### config.mk
export PLATFORM = ihp-sg13g2
export DESIGN_NAME = stopwatch_ctrl
export DESIGN_NICKNAME = d
export VERILOG_FILES = /design/src/rtl/stopwatch_ctrl_pkg.sv /design/src/rtl/pb_debounce_onepulse.sv /design/src/rtl/stopwatch_ctrl.sv
export SDC_FILE = /design/constraint.sdc
export NUM_CORES = 1
export LEC_CHECK = 0
export BUFFER_PORTS_ARGS = -buffer_cell sg13g2_buf_2
export CAP_MARGIN = 20
export CORE_ASPECT_RATIO = 0.8
export CORE_MARGIN = 30
export CORE_UTILIZATION = 59
export DETAILED_ROUTE_END_ITERATION = 6
export PLACE_DENSITY = 0.81
export SYNTH_ARGS = -nofsm -noshare
export SYNTH_HDL_FRONTEND = slang
export SYNTH_SLANG_ARGS = --single-unit
export TNS_END_PERCENT = 30
### constraint.sdc
create_clock -name clk -period 2.45 [get_ports clk]
set_input_delay 0.49 -clock clk [delete_from_list [all_inputs] [get_ports clk]]
set_output_delay 0.49 -clock clk [all_outputs]
set_load 0.01 [all_outputs]
### src/rtl/stopwatch_ctrl_pkg.sv
// Shared definitions for the stopwatch control stage: state encoding and
// BCD digit limits for the preset clamp.
package stopwatch_ctrl_pkg;

  typedef enum logic [1:0] {
    IDLE  = 2'b00,
    RUN   = 2'b01,
    PAUSE = 2'b10
  } sw_state_e;

  localparam logic [3:0] UNITS_MAX = 4'd9;
  localparam logic [3:0] TENS_MAX  = 4'd5;

  function automatic logic [3:0] clamp_digit(input logic [3:0] d, input logic [3:0] lim);
    return (d > lim) ? lim : d;
  endfunction

endpackage

### src/rtl/pb_debounce_onepulse.sv
// Pushbutton conditioner: 2-flop synchroniser, sampled shift-register
// debounce and a one-cycle pulse on the rising edge of the debounced level.
module pb_debounce_onepulse #(
  parameter int DB_LEN = 4
) (
  input  logic clk,
  input  logic rst_n,
  input  logic sample,
  input  logic pb,
  output logic pulse
);

  logic [1:0]        sync_q;
  logic [DB_LEN-1:0] shift_q;
  logic              level_q;
  logic              level_d_q;
  logic              pulse_q;

  always_ff @(posedge clk or negedge rst_n) begin
    if (!rst_n) begin
      sync_q    <= '0;
      shift_q   <= '0;
      level_q   <= 1'b0;
      level_d_q <= 1'b0;
      pulse_q   <= 1'b0;
    end else begin
      sync_q <= {sync_q[0], pb};
      if (sample)
        shift_q <= (shift_q << 1) | DB_LEN'(sync_q[1]);
      // Mixed history keeps the previous level (hysteresis against bounce).
      if (&shift_q)
        level_q <= 1'b1;
      else if (~|shift_q)
        level_q <= 1'b0;
      level_d_q <= level_q;
      pulse_q   <= level_q & ~level_d_q;
    end
  end

  assign pulse = pulse_q;

endmodule

### src/rtl/stopwatch_ctrl.sv
// Stopwatch control stage: conditions start/reset buttons, sequences
// IDLE/RUN/PAUSE, divides clk to a count tick and latches the preset digits.
//
// state | meaning
// IDLE  | stopped, divider cleared, preset latch tracks the switches
// RUN   | divider counting, en ticks once per DIV_CNT cycles
// PAUSE | divider and preset held, no ticks
module stopwatch_ctrl
  import stopwatch_ctrl_pkg::*;
#(
  parameter int DIV_CNT = 100_000_000,
  parameter int DB_DIV  = 1_000_000,
  parameter int DB_LEN  = 4
) (
  input  logic       clk,
  input  logic       rst_n,
  input  logic       pb_start,
  input  logic       pb_rst,
  input  logic       sw_mode,
  input  logic [3:0] sw_init_1,
  input  logic [3:0] sw_init_0,
  output logic       en,
  output logic       pb_rst_debounced,
  output logic       mode_enable,
  output logic [3:0] initial_1,
  output logic [3:0] initial_0,
  output logic       running
);

  localparam int DBW = (DB_DIV > 1) ? $clog2(DB_DIV) : 1;
  localparam int DVW = $clog2(DIV_CNT);

  logic [DBW-1:0] db_cnt_q;
  logic           sample_q;
  logic           start_p;
  logic           rst_p;
  sw_state_e      state_q, state_nxt;
  logic [DVW-1:0] div_q;
  logic           en_q;
  logic           running_q;
  logic [1:0]     boot_q;
  logic           rst_db_q;
  logic           mode_q;
  logic [3:0]     tens_q, units_q;

  always_ff @(posedge clk or negedge rst_n) begin
    if (!rst_n) begin
      db_cnt_q <= '0;
      sample_q <= 1'b0;
    end else if (db_cnt_q == DBW'(DB_DIV - 1)) begin
      db_cnt_q <= '0;
      sample_q <= 1'b1;
    end else begin
      db_cnt_q <= db_cnt_q + DBW'(1);
      sample_q <= 1'b0;
    end
  end

  pb_debounce_onepulse #(.DB_LEN(DB_LEN)) u_db_start (
    .clk    (clk),
    .rst_n  (rst_n),
    .sample (sample_q),
    .pb     (pb_start),
    .pulse  (start_p)
  );

  pb_debounce_onepulse #(.DB_LEN(DB_LEN)) u_db_rst (
    .clk    (clk),
    .rst_n  (rst_n),
    .sample (sample_q),
    .pb     (pb_rst),
    .pulse  (rst_p)
  );

  always_comb begin
    state_nxt = state_q;
    if (rst_p) begin
      state_nxt = IDLE;
    end else if (start_p) begin
      case (state_q)
        IDLE:    state_nxt = RUN;
        RUN:     state_nxt = PAUSE;
        PAUSE:   state_nxt = RUN;
        default: state_nxt = IDLE;
      endcase
    end
  end

  always_ff @(posedge clk or negedge rst_n) begin
    if (!rst_n) begin
      state_q   <= IDLE;
      running_q <= 1'b0;
      div_q     <= '0;
      en_q      <= 1'b0;
      boot_q    <= 2'b00;
      rst_db_q  <= 1'b0;
      mode_q    <= 1'b0;
      tens_q    <= 4'd0;
      units_q   <= 4'd0;
    end else begin
      state_q   <= state_nxt;
      running_q <= (state_nxt == RUN);
      en_q      <= 1'b0;
      // Divider only advances on edges that stay in RUN, so the edge that
      // pauses neither counts nor ticks and the partial second survives.
      if (state_nxt == IDLE) begin
        div_q <= '0;
      end else if (state_q == RUN && state_nxt == RUN) begin
        if (div_q == DVW'(DIV_CNT - 1)) begin
          div_q <= '0;
          en_q  <= 1'b1;
        end else begin
          div_q <= div_q + DVW'(1);
        end
      end
      // Power-up reload fires once the preset latch has had a cycle to settle.
      boot_q   <= {boot_q[0], 1'b1};
      rst_db_q <= rst_p | (boot_q[0] & ~boot_q[1]);
      if (state_q == IDLE) begin
        mode_q  <= sw_mode;
        tens_q  <= clamp_digit(sw_init_1, TENS_MAX);
        units_q <= clamp_digit(sw_init_0, UNITS_MAX);
      end
    end
  end

  assign en               = en_q;
  assign running          = running_q;
  assign pb_rst_debounced = rst_db_q;
  assign mode_enable      = mode_q;
  assign initial_1        = mode_q ? tens_q  : 4'd0;
  assign initial_0        = mode_q ? units_q : 4'd0;

endmodule
==> results of run 1 <==
through the flow:
step / utilization (%) / cell area (um2) / cells / hold slack (ns)
final: 67.1 / 7610 / 431 / 0.197
after global routing: 67.1 / 7610 / 431 / 0.206
after CTS: 67.1 / 7610 / 431 / 0.201
after detailed placement: 62.9 / 7140 / 399 / 0.191
after global placement: 62.9 / 7140 / 399 / 0.191
after floorplan: - / 6840 / 364 / 0.184
sequential cells by signal, indices dropped and copies added, names as in the netlist:
register,count
u_db_rst.level_q,1
db_cnt_q,20
u_db_start.level_d_q,1
units_q,4
running,1
state_q,2
u_db_rst.pulse,1
en,1
u_db_start.shift_q,4
u_db_rst.sync_q,2
u_db_rst.shift_q,4
u_db_start.pulse,1
tens_q,3
pb_rst_debounced,1
u_db_start.sync_q,2
u_db_rst.level_d_q,1
boot_q,2
sample_q,1
u_db_start.level_q,1
div_q,27
mode_enable,1
path summary, 6_finish.rpt:
check | slack, ns | cells after the start | to | startpoint
setup / recovery | 0.94 | 5 | div_q[13] | state_q[0]
hold / removal | 0.20 | 0 | u_db_rst.sync_q[1] | u_db_rst.sync_q[0]
setup reg to reg | 0.94 | 5 | div_q[13] | state_q[0]
hold reg to reg | 0.20 | 0 | u_db_rst.sync_q[1] | u_db_rst.sync_q[0]
max in group asynchronous | 1.47 | 4 | div_q[24] | rst_n
min in group asynchronous | 0.39 | 1 | db_cnt_q[7] | rst_n
cell families (layout without fill, tap and decap cells):
group / after synthesis / in the layout / synth area share (%)
compound gates: 30 / 30 / 4.32
flops: 81 / 81 / 58.0
simple gates: 178 / 178 / 25.1
other cells: 2 / 2 / 0.212
buf+inv: 32 / 99 / 2.92
mux: 13 / 13 / 3.45
xor+xnor: 28 / 28 / 5.94
layer usage:
metal | vias to the layer above | part of all wire, %
Metal5 | - | 0
Metal4 | 0 | 3.9
Metal3 | 71 | 46
Metal2 | 1285 | 50
Metal1 | 1463 | -
worst max-delay path, cell delays in order, from the launching register on:
cell and delay, ns:
dfrbpq_1 0.24, inv_1 0.06, nor4_1 0.57, buf_1 0.29, nand3_1 0.13, a22oi_1 0.10
layout by cell type (no fill, tap or decap):
cell and count:
a21oi_1 12, a21o_1 3, xnor2_1 19, a22oi_1 7, nor3_1 8, and3_1 3
tielo 1, dfrbpq_1 81, or2_1 1, nor2b_1 6, nand4_1 23, nor4_2 2
buf_1 22, nor4_1 8, buf_4 1, inv_1 35, nand3_1 29, and4_1 8
o21ai_1 8, and2_1 11, buf_2 25, or4_1 3, xor2_1 9, or3_1 10
nand2_1 17, mux2_1 13, nand2b_1 2, nor2_1 41, buf_8 16, nand3b_1 6
tiehi 1
final cells by class:
class | count | share of cell area, %
flip-flops and latches | 81 | 52.1
multi-input cells | 249 | 34.9
inverters | 20 | 1.43
clock inverters | 15 | 1.07
repair buffers | 47 | 5.08
tie cells | 2 | 0.191
clock buffers | 17 | 5.15
report_power, final:
group / switching, mW / total, mW / internal [mW]
logic: 0.0276 / 0.0459 / 0.0183
registers: 0.00293 / 1.79 / 1.78
clock network: 0.356 / 0.866 / 0.510
total: 0.386 / 2.70 / 2.31
cell usage after synthesis (3+ instances only):
master | n | area [um2]
xor2_1 | 9 | 131
nor4_1 | 8 | 87.1
nand4_1 | 23 | 250
nand3_1 | 29 | 263
or4_1 | 3 | 43.5
nand2_1 | 17 | 123
and2_1 | 11 | 99.8
a22oi_1 | 7 | 75.9
a21o_1 | 3 | 38.1
or3_1 | 10 | 127
nand3b_1 | 6 | 76.2
o21ai_1 | 8 | 72.6
xnor2_1 | 19 | 276
and3_1 | 3 | 38.1
nor3_1 | 8 | 72.6
and4_1 | 8 | 116
dfrbpq_1 | 81 | 3970
mux2_1 | 13 | 236
buf_1 | 10 | 72.6
a21oi_1 | 12 | 109
nor2b_1 | 6 | 54.4
nor2_1 | 41 | 298
inv_1 | 20 | 109
==> flow_metrics.env, run 1 <==
export IMPL_crit_required_ns=2.66
export IMPL_worstSetupPathType="reg -> reg"
export IMPL_tightestPinTransition_ns=0.679
export IMPL_drv_fanout=1
export IMPL_grt_pass1_vias=2975
export IMPL_synth_area_mm2=0.00684
export IMPL_worstPathMaxFanout=8
export IMPL_wl_metal4_um=412
export IMPL_layout_min_cycle_time_ns=1.51
export IMPL_grtUsagemetal4_pct=0.208
export IMPL_grt_pass1_wl_mm=17.3
export IMPL_grt_max_degree=17
export IMPL_finalSetupViolCount=0
export IMPL_cts_htree_levels=4
export IMPL_p_leak_nw=276
export IMPL_wl_per_cell_um=24.3
export IMPL_diodes=0
export IMPL_slew_headroom_pct=72.9
export IMPL_num_tap_cells=0
export IMPL_io_pins=25
export IMPL_fill_cells=513
export IMPL_dieArea_mm2=0.0282
export IMPL_violations="max-fanout violations"
export IMPL_synth_cells=364
export IMPL_cts_hold_fix_buffers=0
export IMPL_register_area_mm2=0.00397
export IMPL_clock_latency_ns=0.33
export IMPL_syn_avg_cell_area_um2=18.8
export IMPL_postCtsSetupRepairBufs=0
export IMPL_grt_use_metal3_pct=8.79
export IMPL_cts_buffers=17
export IMPL_ys_ff_latch=81
export IMPL_arrival_ns=1.72
export IMPL_synth_flop_cell="dfrbpq_1"
export IMPL_cts_repair_resized=0
export IMPL_synth_distinct_cells=29
export IMPL_fin_tns_setup_ns=0
export IMPL_slew_viol_final=0
export IMPL_ant_nets=0
export IMPL_num_rows=25
export IMPL_totalPowerFinal_mw=2.70
export IMPL_grt_ovfl_total=0
export IMPL_multiInputGateArea_mm2=0.00266
export IMPL_start_kind="flip-flop"
export IMPL_cts_tree="built"
export IMPL_gp_congestion=0.516
export IMPL_status="finished, violations left"
export IMPL_clock_sinks=81
export IMPL_core_mm2=0.0113
export IMPL_dr_wl_metal3_mm=4.84
export IMPL_start_util_pct=60.3
export IMPL_areaGrowthSynthToFinish_pct=11.2
export IMPL_drc=0
export IMPL_max_freq_ghz=0.661
export IMPL_maxCapViolCount=0
export IMPL_drt_vias_per_instance=6.54
export IMPL_fin_ws_ns=0.937
export IMPL_dp_hpwl_mm=7.76
export IMPL_synth_nets=377
export IMPL_first_pass_iters=4
export IMPL_pre_cts_slack_ns=0.927
export IMPL_wirelength_metal2_mm=5.22
export IMPL_root_buffer="buf_4"
export IMPL_die_width_um=180
export IMPL_vias=2819
export IMPL_clk_pin_slew_ns=0.04
export IMPL_clock_path_buffers=2
export IMPL_fp_dieH_um=156
export IMPL_endpoint_kind="flip-flop"
export IMPL_routed_wl_mm=10.5
export IMPL_nNetsFinal=431
export IMPL_final_setup_skew_ns=0.00246
export IMPL_yosys_warnings=1
export IMPL_rsz0062_at_grt="no"
export IMPL_powerDensity_mw_per_mm2=355
export IMPL_synth_yosys_seq_area_share_pct=58.0
export IMPL_top_usage_layer="Metal2"
export IMPL_track_usage_pct=5.15
export IMPL_hold_path_class="reg -> reg"
export IMPL_grt_use_metal2_pct=12.0
export IMPL_drive_gt1_share_pct=10.2
export IMPL_antenna_found_initial=0
export IMPL_ir_worst_vdd_mv=4.98
export IMPL_drt_iter0_drc=209
export IMPL_period_share_pct=61.8
export IMPL_hold_viol_final=0
export IMPL_port_buffers=23
No activity file was read; power rests on OpenSTA's default activity.
==> run 2, diff against run 1 <==
- clock period: 2.45 -> 1.6 ns (I/O delays scaled with it)
==> run 2 against run 1 <==
  * The flow still finishes with violations (max-fanout violations)
  * Largest cell class unchanged
  * First-iteration DRC count down 26%
  * Sequential cell count unchanged
  * Combinational power up 58%
  * Clock skew up 0.0011 ns
  * Setup slack worse by 0.80 ns
  * Critical endpoint is now div_q[24]
  * Sequential power up 53%
  * Register-to-register slack worse by 0.80 ns
  * Highest routed layer is now Metal5
==> flow_metrics.env, run 2 (synthesized netlist as in run 1, its figures left out) <==
export IMPL_grt_max_degree=17
export IMPL_totalPowerFinal_mw=4.13
export IMPL_worstSetupPathType="reg -> reg"
export IMPL_timing_hold_ws_ns=0.0752
export IMPL_tightestPinTransition_ns=0.450
export IMPL_slew_viol_final=0
export IMPL_hold_path_class="in -> reg"
export IMPL_drt_iter0_drc=154
export IMPL_grt_ovfl_total=0
export IMPL_clock_latency_ns=0.33
export IMPL_die_width_um=180
export IMPL_num_rows=25
export IMPL_internal_power_mw=3.54
export IMPL_root_buffer="buf_4"
export IMPL_drt_vias_per_instance=6.35
export IMPL_regMostFlops="div_q"
export IMPL_hold_viol_final=0
export IMPL_fin_ws_ns=0.141
export IMPL_violations="max-fanout violations"
export IMPL_placed_area_mm2=0.00721
export IMPL_reg_top3="div_q x27, db_cnt_q x20"
export IMPL_areaGrowthSynthToFinish_pct=12.3
export IMPL_fp_dieH_um=156
export IMPL_num_tap_cells=0
export IMPL_cts_repair_resized=0
export IMPL_powerDensity_mw_per_mm2=537
export IMPL_drive_gt1_share_pct=10.2
export IMPL_port_buffers=23
export IMPL_arrival_ns=1.68
export IMPL_rsz0062_at_grt="no"
export IMPL_max_freq_ghz=0.685
export IMPL_start_util_pct=60.3
export IMPL_vias=2802
export IMPL_cts_buffers=17
export IMPL_maxCapViolCount=0
export IMPL_start_kind="flip-flop"
export IMPL_pre_cts_slack_ns=0.177
export IMPL_nNetsFinal=441
export IMPL_track_usage_pct=5.24
export IMPL_fin_tns_setup_ns=0
export IMPL_sw_frac_of_total_pct=14.2
export IMPL_p_switching_uw=585
export IMPL_cts_tree="built"
export IMPL_finalSetupViolCount=0
export IMPL_final_setup_skew_ns=0.00361
export IMPL_antenna_found_initial=0
export IMPL_cts_hold_fix_buffers=0
export IMPL_cts_htree_levels=4
export IMPL_p_comb_share_pct=1.8
export IMPL_endpoint_kind="flip-flop"
export IMPL_period_share_pct=91.2
export IMPL_fill_cells=517
export IMPL_gp_congestion=0.514
export IMPL_drc=0
export IMPL_postCtsSetupRepairBufs=0
export IMPL_grt_pass1_wl_mm=17.7
export IMPL_power_frac_seq_pct=66.3
export IMPL_clk_pin_slew_ns=0.04
export IMPL_crit_required_ns=1.82
export IMPL_final_area_mm2=0.00768
export IMPL_slew_headroom_pct=82.0
export IMPL_core_mm2=0.0113
export IMPL_power_frac_clock_pct=32.0
export IMPL_ant_nets=0
export IMPL_grt_pass1_vias=2954
export IMPL_largest_reg_flops=27
export IMPL_io_pins=25
export IMPL_diodes=0
export IMPL_dieArea_mm2=0.0282
export IMPL_final_common_cell="dfrbpq_1"
export IMPL_wl_per_cell_um=24.1
export IMPL_drv_fanout=1
export IMPL_p_leak_nw=272
export IMPL_ir_worst_vdd_mv=9.59
export IMPL_layout_common_cells="81 x dfrbpq_1, 41 x nor2_1, 35 x inv_1"
export IMPL_status="finished, violations left"
export IMPL_layout_min_cycle_time_ns=1.46
export IMPL_first_pass_iters=4
export IMPL_clock_path_buffers=2
export IMPL_worstPathMaxFanout=7
export IMPL_clock_sinks=81
export IMPL_dp_hpwl_mm=7.86
export IMPL_routed_wl_mm=10.6
[run 2: layout make-up]
cell class                      instances  area, um2  share of cell area [%]
Timing Repair Buffer                   57        461                    6.00
Tie cell                                2       14.5                   0.189
Clock buffer                           17        392                    5.10
Multi-Input combinational cell        249       2660                    34.6
Sequential cell                        81       3970                    51.6
Clock inverter                         15       81.6                    1.06
Inverter                               20        109                    1.42
[run 2: power by group through the flow]
stage,logic [mW],registers [mW],clock network (mW)
2_1_floorplan,0.0158,2.77,0
3_3_place_gp,0.0725,2.76,0
3_5_place_dp,0.0740,2.76,0
4_1_cts,0.0743,2.74,1.34
5_1_grt,0.0801,2.73,1.42
6_report,0.0723,2.74,1.32
[run 2: worst paths after layout]
| check | startpoint | to | slack, ns | cells past startpoint |
|---|---|---|---|---|
| hold reg to reg | u_db_rst.sync_q[0] | u_db_rst.sync_q[1] | 0.20 | 0 |
| setup / recovery | div_q[0] | div_q[24] | 0.14 | 5 |
| max in group asynchronous | rst_n | div_q[23] | 0.98 | 3 |
| hold / removal | pb_rst | u_db_rst.sync_q[0] | 0.08 | 1 |
| min in group asynchronous | rst_n | db_cnt_q[5] | 0.18 | 1 |
| setup reg to reg | div_q[0] | div_q[24] | 0.14 | 5 |
[run 2: per-stage QoR]
stage,utilization [%],instances
5_1_grt,67.8,441
3_5_place_dp,63.6,409
2_1_floorplan,-,364
4_1_cts,67.8,441
3_3_place_gp,63.6,409
6_report,67.8,441
[run 2: worst max-delay path, cell delays in order, from the launching register on]
cell and delay, ns:
dfrbpq_1 0.24, nand4_1 0.26, or2_1 0.22, nor4_1 0.33
and4_1 0.23, a21o_1 0.07
[run 2: layer usage]
metal | global-route usage, % | wire length (um)
Metal5 | 0 | 8
Metal2 | 12.4 | 5440
Metal3 | 8.90 | 4930
Metal4 | 0.0799 | 252
==> run 3, diff against run 2 <==
- REMOVE_ABC_BUFFERS: unset -> 1
==> run 3 against run 2 <==
  * The run still ends with max-fanout violations unresolved
  * Utilization down 0.24 points
  * Combinational power decreased by 2%
  * Non-clock buffer count is 4 lower
  * First-iteration DRC count rose by 40%
  * Maximum frequency is 0.50% lower
  * Final cell count is 0.91% lower
  * Critical path type unchanged
  * Critical endpoint unchanged
==> flow_metrics.env, run 3 (synthesized netlist as in run 1, its figures left out) <==
export IMPL_status="finished, violations left"
export IMPL_violations="max-fanout violations"
export IMPL_drt_vias_per_instance=6.48
export IMPL_placed_area_mm2=0.00718
export IMPL_crit_required_ns=1.82
export IMPL_grt_pass1_wl_mm=16.9
export IMPL_hold_viol_final=0
export IMPL_fin_ws_ns=0.134
export IMPL_postCtsSetupRepairBufs=0
export IMPL_ir_worst_vdd_mv=4.81
export IMPL_maxCapViolCount=0
export IMPL_pre_cts_slack_ns=0.184
export IMPL_cts_buffers=17
export IMPL_arrival_ns=1.69
export IMPL_final_common_cell="dfrbpq_1"
export IMPL_drt_iter0_drc=216
export IMPL_antenna_found_initial=0
export IMPL_r2r_cells=5
export IMPL_slew_viol_final=0
export IMPL_first_pass_iters=4
export IMPL_clock_sinks=81
export IMPL_cts_tree="built"
export IMPL_dieArea_mm2=0.0282
export IMPL_gp_congestion=0.526
export IMPL_start_kind="flip-flop"
export IMPL_cts_htree_levels=4
export IMPL_io_pins=25
export IMPL_endpoint_kind="flip-flop"
export IMPL_drive_gt1_share_pct=10.5
export IMPL_vias=2833
export IMPL_cts_hold_fix_buffers=0
export IMPL_grt_ovfl_total=0
export IMPL_hold_depth=1
export IMPL_nNetsFinal=437
export IMPL_routed_wl_mm=10.5
export IMPL_powerDensity_mw_per_mm2=538
export IMPL_num_tap_cells=0
export IMPL_track_usage_pct=5.13
export IMPL_max_freq_ghz=0.682
export IMPL_clock_latency_ns=0.34
export IMPL_drv_fanout=1
export IMPL_fp_dieH_um=156
export IMPL_post_route_util_pct=67.5
export IMPL_clock_path_buffers=2
export IMPL_clk_pin_slew_ns=0.04
export IMPL_layout_min_cycle_time_ns=1.47
export IMPL_die_width_um=180
export IMPL_port_buffers=23
export IMPL_reg_top3="div_q x27, db_cnt_q x20"
export IMPL_fin_tns_setup_ns=0
export IMPL_wl_per_cell_um=24.1
export IMPL_final_setup_skew_ns=0.00551
export IMPL_grt_max_degree=17
export IMPL_worstPathMaxFanout=7
export IMPL_p_leak_nw=274
export IMPL_drc=0
export IMPL_tightestPinTransition_ns=0.653
export IMPL_worstSetupPathType="reg -> reg"
export IMPL_rsz0062_at_grt="no"
export IMPL_areaGrowthSynthToFinish_pct=11.9
export IMPL_cts_repair_resized=0
export IMPL_final_area_mm2=0.00766
export IMPL_core_mm2=0.0113
export IMPL_hold_path_class="in -> reg"
export IMPL_root_buffer="buf_4"
export IMPL_grt_pass1_vias=2827
export IMPL_period_share_pct=91.6
export IMPL_diodes=0
export IMPL_num_rows=25
export IMPL_ant_nets=0
export IMPL_regMostFlops="div_q"
export IMPL_slew_headroom_pct=74.0
export IMPL_dp_hpwl_mm=7.81
export IMPL_totalPowerFinal_mw=4.12
export IMPL_start_util_pct=60.3
export IMPL_finalSetupViolCount=0
export IMPL_layout_common_cells="81 x dfrbpq_1, 41 x nor2_1, 35 x inv_1"
export IMPL_largest_reg_flops=27
run 3: cell types whose count changed in the layout (fill, tap and decap cells not counted):
cell	change
buf_1	-5
buf_2	+1
run 3: area by class of cell:
class | count | area (um2)
Clock inverter | 15 | 81.6
Clock buffer | 17 | 392
Timing Repair Buffer | 53 | 434
Tie cell | 2 | 14.5
Multi-Input combinational cell | 249 | 2660
Inverter | 20 | 109
Fill cell | 513 | 3680
Sequential cell | 81 | 3970
run 3: where the power goes:
part	total, mW	switching, mW	internal (mW)
clock	1.31	0.528	0.781
sequential	2.74	0.00464	2.73
combinational	0.0706	0.0421	0.0284
run 3: final timing paths:
check / startpoint / end / slack, ns
min in group asynchronous: rst_n / units_q[0] / 0.21
max: div_q[0] / div_q[24] / 0.13
min reg2reg: u_db_rst.sync_q[0] / u_db_rst.sync_q[1] / 0.19
max in group asynchronous: rst_n / running / 0.92
min: pb_start / u_db_start.sync_q[0] / 0.07
max reg2reg: div_q[0] / div_q[24] / 0.13
run 3: per-stage QoR:
stage | cells | hold slack [ns]
global placement | 405 | 0.184
CTS | 437 | 0.0532
floorplan | 352 | 0.184
global route | 437 | 0.0362
finish | 437 | 0.0713
detailed placement | 405 | 0.184
run 3: metal layers:
layer   track usage, %  vias up  routed length (um)  part of all wire, %
Metal1               -     1478                   -                    -
Metal2            12.2     1299                5450                   52
Metal3            8.75       54                4910                   47
Metal4               0        2                 181                  1.7
Metal5               0        -                   2                0.019
run 3: critical path: stages (launching register included):
cell and delay (ns):
dfrbpq_1 0.25, nand4_1 0.25, or2_1 0.22, nor4_1 0.32
and4_1 0.24, a21o_1 0.07
